==> src/rtl/mem_arb.sv <==
//==============================================================================
// Module   : mem_arb
// Brief    : CPU/DMA memory-bus arbiter with ROM wait states and RAM/ROM chip
//            selects. Define MEM_ARB_ROM_WAIT_EN to enable ROM read wait states.
// Revision : 1.0 - initial release
//==============================================================================
`default_nettype none

module mem_arb #(
    parameter int ROM_WAIT = 1,
    parameter int DMA_MAX  = 4
) (
    input  logic        clk,
    input  logic        reset_n,
    input  logic [15:0] cpu_ab,
    input  logic        cpu_we_n,
    output logic        cpu_rdy,
    input  logic        dma_req,
    input  logic [15:0] dma_ab,
    input  logic        dma_we_n,
    output logic        dma_gnt,
    output logic        dma_ack,
    output logic [15:0] AB,
    output logic        WE,
    output logic        RAM,
    output logic        ROM
);

    localparam logic       c_OWN_CPU  = 1'b0;
    localparam logic       c_OWN_DMA  = 1'b1;
    localparam logic [2:0] c_DMA_MAX  = 3'(DMA_MAX);
    localparam logic [15:0] c_ROM_BASE = 16'hD000;

    logic        r_owner;
    logic [2:0]  r_bcnt;
    logic [15:0] w_ab;
    logic        w_we_n;
    logic        w_rom_rd;
    logic        w_done;
    logic        w_grant_dma;

    always_comb begin
        w_ab   = cpu_ab;
        w_we_n = cpu_we_n;
        if (r_owner == c_OWN_DMA) begin
            w_ab   = dma_ab;
            w_we_n = dma_we_n;
        end
    end

    assign w_rom_rd = w_we_n && (w_ab >= c_ROM_BASE);

`ifdef MEM_ARB_ROM_WAIT_EN
    localparam logic [1:0] c_ROM_WAIT = 2'(ROM_WAIT);
    logic [1:0] r_wcnt;
    assign w_done = !w_rom_rd || (r_wcnt == c_ROM_WAIT);
`else
    assign w_done = 1'b1;
`endif

    // CPU always yields to a pending DMA; DMA keeps the bus until its burst is used up.
    assign w_grant_dma = dma_req && ((r_owner == c_OWN_CPU) || (r_bcnt < c_DMA_MAX));

    assign cpu_rdy = reset_n && w_done && (r_owner == c_OWN_CPU);
    assign dma_ack = reset_n && w_done && (r_owner == c_OWN_DMA);
    assign dma_gnt = reset_n && (r_owner == c_OWN_DMA);
    assign AB      = w_ab;
    assign WE      = !reset_n || w_we_n;
    assign RAM     = !reset_n || w_rom_rd;
    assign ROM     = !reset_n || !w_rom_rd;

    always_ff @(posedge clk) begin
        if (!reset_n) begin
            r_owner <= c_OWN_CPU;
            r_bcnt  <= 3'd0;
`ifdef MEM_ARB_ROM_WAIT_EN
            r_wcnt  <= 2'd0;
`endif
        end else if (w_done) begin
`ifdef MEM_ARB_ROM_WAIT_EN
            r_wcnt <= 2'd0;
`endif
            if (w_grant_dma) begin
                r_owner <= c_OWN_DMA;
                r_bcnt  <= (r_owner == c_OWN_CPU) ? 3'd1 : r_bcnt + 3'd1;
            end else begin
                r_owner <= c_OWN_CPU;
                r_bcnt  <= 3'd0;
            end
        end
`ifdef MEM_ARB_ROM_WAIT_EN
        else begin
            r_wcnt <= r_wcnt + 2'd1;
        end
`endif
    end

endmodule

`default_nettype wire

==> config.mk <==
export PLATFORM = asap7
export DESIGN_NAME = mem_arb
export DESIGN_NICKNAME = d
export VERILOG_FILES = /design/src/rtl/mem_arb.sv
export SDC_FILE = /design/constraint.sdc
export NUM_CORES = 1
export LEC_CHECK = 0
export ABC_AREA = 1
export BUFFER_PORTS_ARGS = -buffer_cell BUFx2_ASAP7_75t_R
export CELL_PAD_IN_SITES_DETAIL_PLACEMENT = 1
export CELL_PAD_IN_SITES_GLOBAL_PLACEMENT = 2
export CORE_ASPECT_RATIO = 0.6
export CORE_MARGIN = 1
export CORE_UTILIZATION = 19
export CORNER = BC
export DETAILED_ROUTE_END_ITERATION = 8
export GPL_ROUTABILITY_DRIVEN = 0
export GPL_TIMING_DRIVEN = 0
export PLACE_DENSITY_LB_ADDON = 0.05
export SLEW_MARGIN = 10
export SYNTH_ARGS = -nofsm -noshare
export SYNTH_HDL_FRONTEND = slang
export SYNTH_SLANG_ARGS = --single-unit
export TNS_END_PERCENT = 30
==> constraint.sdc <==
# times in ps, capacitances in fF
create_clock -name clk -period 180 [get_ports clk]
set_input_delay 18 -clock clk [delete_from_list [all_inputs] [get_ports clk]]
set_output_delay 18 -clock clk [all_outputs]
set_load 5 [all_outputs]
==> results of run 1 <==
how the worst max path moves through the flow:
stage | start | end | slack [ps] | cells after the start
4_1_cts | r_owner$_SDFF_PN0_ | ROM | -6 | 6
5_1_grt | r_owner$_SDFF_PN0_ | ROM | -12 | 7
3_3_place_gp | r_owner$_SDFF_PN0_ | dma_gnt | 13 | 5
2_1_floorplan | r_owner$_SDFF_PN0_ | RAM | 26 | 5
6_report | r_owner$_SDFF_PN0_ | ROM | -6 | 7
3_5_place_dp | r_owner$_SDFF_PN0_ | dma_gnt | 13 | 5
synthesized netlist by cell type, drive strengths merged:
| cell type | n |
|---|---|
| OA211 | 1 |
| NAND2 | 15 |
| OR2 | 1 |
| INV | 12 |
| OAI21 | 5 |
| NOR2 | 4 |
| BUF | 7 |
| AND2 | 15 |
| DFFHQN | 4 |
| AND3 | 2 |
| OA21 | 1 |
| AOI21 | 2 |
| AO21 | 12 |
| AND4 | 1 |
| NAND3 | 1 |
flip-flops by register name (all words and copies together) (netlist names):
register and flops:
r_bcnt 3, r_owner 1
power by group:
group          internal, mW  switching (mW)  leakage (nW)
clock                0.0219          0.0132         0.130
combinational        0.0615          0.0602          9.39
sequential           0.0348         0.00163         0.688
cell type report:
class | count | area (sq um) | area share (%)
plain buffers | 7 | 1.05 | 7.01
clock buffers | 3 | 0.219 | 1.46
inverters | 12 | 0.583 | 3.89
multi-input cells | 60 | 5.82 | 38.9
flip-flops and latches | 4 | 1.18 | 7.89
well taps | 36 | 1.05 | 7.01
repair buffers | 63 | 5.07 | 33.9
through the flow:
step           worst slack (ps)  setup TNS [ps]
2_1_floorplan              26.4               0
3_3_place_gp               13.3               0
3_5_place_dp               13.4               0
4_1_cts                   -6.42           -53.5
5_1_grt                   -11.8            -104
6_report                  -6.39           -29.6
kinds of logic (layout without fill, tap and decap cells):
logic type             Yosys count  after routing  share of synthesized area (%)
buffers and inverters           19             85                           17.9
DFF                              4              4                           14.1
AOI/OAI and AO/OA               21             21                           25.1
and+or+nand+nor                 39             39                           42.9
tightest hold or removal path, cell delays in order:
cell and delay, ps:
BUFx2 11, AND4x1 13, AND3x1 11
timing repair:
action / 4_1_cts / 5_1_grt
hold buffers: 0 / 0
setup buffers: 4 / 0
endpoints found under the setup margin: 11 / 16
endpoints found under the hold margin: 0 / 0
cloned: 2 / 0
resized for setup: 24 / 6
pin swaps: 7 / 4
routing by layer:
metal	wire length (um)	vias to the layer above	global-route usage, %
M4	39	35	3.70
M2	88	413	7.53
M5	26	0	2.59
M1	-	389	-
M7	0	-	0
M6	0	0	0
M3	109	68	8.46
==> results.yml, run 1 <==
placement:
  placed_cell_area_sq_um: 13.5
  dp.cells: 176
  io_buffer_count: 57
  hpwl_um: 228
timing:
  slew_violations: 0
  slew_headroom_pct: 90.0
  max_clock_freq_mhz: 5370
  tightest_slew_ps: 32.1
  min_period_ps: 186
  min_period_over_period_pct: 104
  setup_slack_ps: -6.39
  rsz0062_at_grt: "yes"
  hold_viol: 0
  setup_violations: 13
  whs_ps: 18.7
  fin_skew_ps: 0.690
cells_and_area:
  area_growth_syn_to_layout_pct: 80.5
  layoutNonFillerInstCount: 185
  post-route-cell-area_sq_um: 15.0
  final_core_util_pct: 36.3
  num_antenna_cells: 0
  drive_above_1_share_pct: 66.4
  layout_commonest_cell: "BUFx2"
  nNetsFinal: 188
  final_cell_mix: "47 x BUFx2, 18 x BUFx3, 15 x AND2x2, 12 x NAND2x1, 12 x AO21x1"
  nFillCells: 302
logic_synthesis:
  synth-seq-cells: 4
  ys_seq_area_share_pct: 14.1
  synth_largest_area_cell: "AND2x2"
  syn-cell-area_sq_um: 8.30
  ys_warn_count: 1
  syn_nets: 120
  synth.area.top_cells: "AND2x2 16%, NAND2x1 15%, DFFHQNx1 14%"
  avgSynthCellArea_sq_um: 0.100
  yosysTopAreaCellShare_pct: 15.8
  synth_cell_type_count: 19
  syn_inst: 83
worst_setup_path:
  crit_path_cell_trace: "BUFx12f, BUFx12f, NOR2x2, NOR2x1, AOI21x1, NAND3x1, BUFx3"
  arrival_ps: 168
  crit_path_end_kind: "output port"
  cpMaxStageDelayCell: "DFFHQNx2"
  required_ps: 162
  cp_max_fo: 6
  crit_buf_inv: 3
  critPathLaunchType: "register"
  slowest_delay_ps: 51
  r2r_cells: 4
  critPathTopFamily: "flip-flops"
  r2r_start: "r_owner$_SDFF_PN0_"
  worst-setup-path-type: "reg2out"
  timing.rr.end: "r_bcnt[1]$_SDFF_PN0_"
  r2r_setup_slack_ps: 43
  crit_path_frequent_cell: "BUFx12f"
die:
  die_h_um: 7.12
  dieArea_sq_um: 75.0
  rows: 18
  start_util_pct: 20.1
  io_pins: 59
  coreArea_sq_um: 41.2
  fp.dieW_um: 10.5
cts:
  cts_tree: "built"
  clkSlewWorstSetupHoldPaths_ps: 7
  cts-root-buf: "BUFx2"
  cts_made_buffers: 3
  cts.path.max_buffers: 2
  clk_latency_ps: 25
  clkSinkCount: 4
  cts_max_level: 1
power_and_ir_drop:
  max-vdd-ir-drop_uv: 2340
  p_per_area_nw_per_um2: 12900
  p_leak_nw: 10.2
  total_power_mw: 0.193
hold_path:
  hold_class: "in2reg"
  min_to: "r_bcnt[2]$_SDFF_PN0_"
  hp-start: "dma_req"
  whs_path_depth: 3
run_status:
  violations: "negative setup slack"
  status: "finished, violations left"
global_route:
  grt_overflow: 0
  grt_pass1_wl_um: 423
  grt_max_degree: 11
  grt_pass1_vias: 1046
  grt_util_all_layers_pct: 4.49
routing:
  via_count: 905
  firstDrtPassIters: 2
  drc_errors: 0
  avgRoutedWirePerCell_um: 1.43
  via_per_inst: 4.89
  drt-initial-drc-count: 10
  drtAntennaViolNets: 0
  wirelength_um: 264
run:
  max_cap_violations: 0
No activity file was read; power rests on OpenSTA's default activity.
==> run 2, diff against run 1 <==
Clock period 180 ps to 190 ps, I/O delays scaled along.
==> results.yml, run 2 (synthesis results as in run 1) <==
cts:
  cts_made_buffers: 3
  cts.path.max_buffers: 2
  cts_tree: "built"
  clkSlewWorstSetupHoldPaths_ps: 7
  postCtsHoldBufs: 0
  cts-root-buf: "BUFx2"
  clkSinkCount: 4
  cts_max_level: 1
  cts_setup_buffers: 0
  clk_latency_ps: 25
routing:
  drt-initial-drc-count: 12
  firstDrtPassIters: 2
  via_per_inst: 4.94
  via_count: 894
  avgRoutedWirePerCell_um: 1.45
  drtAntennaViolNets: 0
  drc_errors: 0
  wirelength_um: 263
worst_setup_path:
  cp_max_fo: 6
  cpMaxStageDelayCell: "DFFHQNx2"
  crit_buf_inv: 3
  crit_path_cell_trace: "BUFx12f, BUFx12f, NOR2x2, NOR2x1, AOI21x1, NAND3x1, BUFx3"
  crit_path_frequent_cell: "BUFx12f"
  slowest_delay_ps: 51
  crit_path_end_kind: "output port"
  r2r_start: "r_owner$_SDFF_PN0_"
  critPathLaunchType: "register"
  critPathTopFamily: "flip-flops"
  required_ps: 171
  arrival_ps: 169
  critical_path.startpoint: "r_owner$_SDFF_PN0_"
  worst-setup-path-type: "reg2out"
die:
  start_util_pct: 20.1
  coreArea_sq_um: 41.2
  die_h_um: 7.12
  io_pins: 59
  rows: 18
  dieArea_sq_um: 75.0
  fp.dieW_um: 10.5
cells_and_area:
  largestRegisters: "r_bcnt x3, r_owner x1"
  regMostFlops: "r_bcnt"
  final_core_util_pct: 34.8
  post-route-cell-area_sq_um: 14.3
  num_antenna_cells: 0
  drive_above_1_share_pct: 64.1
  final_cell_mix: "48 x BUFx2, 15 x AND2x2, 15 x BUFx3, 14 x NAND2x1, 12 x AO21x1"
  nNetsFinal: 184
  layout_commonest_cell: "BUFx2"
  area_growth_syn_to_layout_pct: 72.8
  largest_reg_flops: 3
hold_path:
  hold_class: "in2reg"
  hp-start: "dma_req"
run:
  max_cap_violations: 0
timing:
  slew_headroom_pct: 90.0
  setup_violations: 0
  rsz0062_at_grt: "yes"
  hold_viol: 0
  fin_skew_ps: 0.687
  slew_violations: 0
  tightest_slew_ps: 32.0
  max_clock_freq_mhz: 5310
  min_period_ps: 188
  min_period_over_period_pct: 99.2
global_route:
  grt_max_degree: 11
  grt_pass1_wl_um: 397
  grt_util_all_layers_pct: 4.22
  grt_pass1_vias: 973
  grt_overflow: 0
power_and_ir_drop:
  max-vdd-ir-drop_uv: 2200
  switching_power_mw: 0.0696
  clock_power_share_pct: 18.7
  p_per_area_nw_per_um2: 12400
  p_leak_nw: 9.55
  power_frac_seq_pct: 19.4
  p_int_mw: 0.108
  swShare_pct: 39.2
  p_comb_share_pct: 61.9
placement:
  placed_cell_area_sq_um: 13.5
  io_buffer_count: 57
  hpwl_um: 228
run_status:
  status: "complete, no violations"
[run 2: cell types whose count changed in the layout (fill, tap and decap cells not counted)]
cell / delta
BUFx2: +1
BUFx3: -3
BUFx4: +1
BUFx6f: -3
NAND2x1: +2
NAND2x2: -2
[run 2: per-stage QoR]
stage               instances  total power, mW  hold slack, ps  TNS, ps  worst slack, ps
global route              181            0.184            19.7    -19.3            -3.87
detailed placement        176            0.139            45.9        0             22.4
global placement          176            0.139            45.3        0             22.3
finish                    181            0.178            19.8        0             1.56
CTS                       179            0.173            19.2        0            0.480
floorplan                  83            0.104            30.9        0             35.4
[run 2: layout make-up]
type                    instances  area, sq um
well taps                      36         1.05
clock buffers                   3        0.219
flip-flops and latches          4         1.18
plain buffers                   7         1.02
multi-input cells              60         5.70
inverters                      12        0.583
repair buffers                 59         4.58
fillers                       299         26.9
[run 2: worst paths after layout]
kind	end	slack, ps	depth (start not counted)
worst min register to register	r_bcnt[1]$_SDFF_PN0_	47	2
worst max-delay path	ROM	2	7
worst max register to register	r_bcnt[0]$_SDFF_PN0_	59	4
worst min-delay path	r_bcnt[2]$_SDFF_PN0_	20	3
[run 2: power groups by stage]
| stage | combinational [mW] | sequential [mW] | clock, mW |
|---|---|---|---|
| 3_3_place_gp | 0.104 | 0.0347 | 0 |
| 6_report | 0.110 | 0.0345 | 0.0332 |
| 5_1_grt | 0.114 | 0.0346 | 0.0352 |
| 2_1_floorplan | 0.0692 | 0.0346 | 0 |
| 3_5_place_dp | 0.104 | 0.0347 | 0 |
| 4_1_cts | 0.105 | 0.0343 | 0.0336 |
[run 2: routing by layer]
layer / wire length, um / global-route usage, % / share of wire (%) / up-vias
M7: 0 / 0 / 0 / -
M6: 0 / 0 / 0 / 0
M5: 25 / 2.53 / 9.5 / 0
M4: 38 / 3.59 / 14 / 35
M3: 106 / 7.51 / 40 / 68
M2: 93 / 7.38 / 35 / 410
M1: - / - / - / 381
[run 2: timing repair]
item,in CTS,in global routing
endpoints found under the setup margin,3,10
pin swaps,0,4
resized for setup,2,20
cloned,0,2
[run 2: worst min-delay path, stage by stage]
cell    delay (ps)
BUFx2           11
AND4x1          14
AND3x1          11
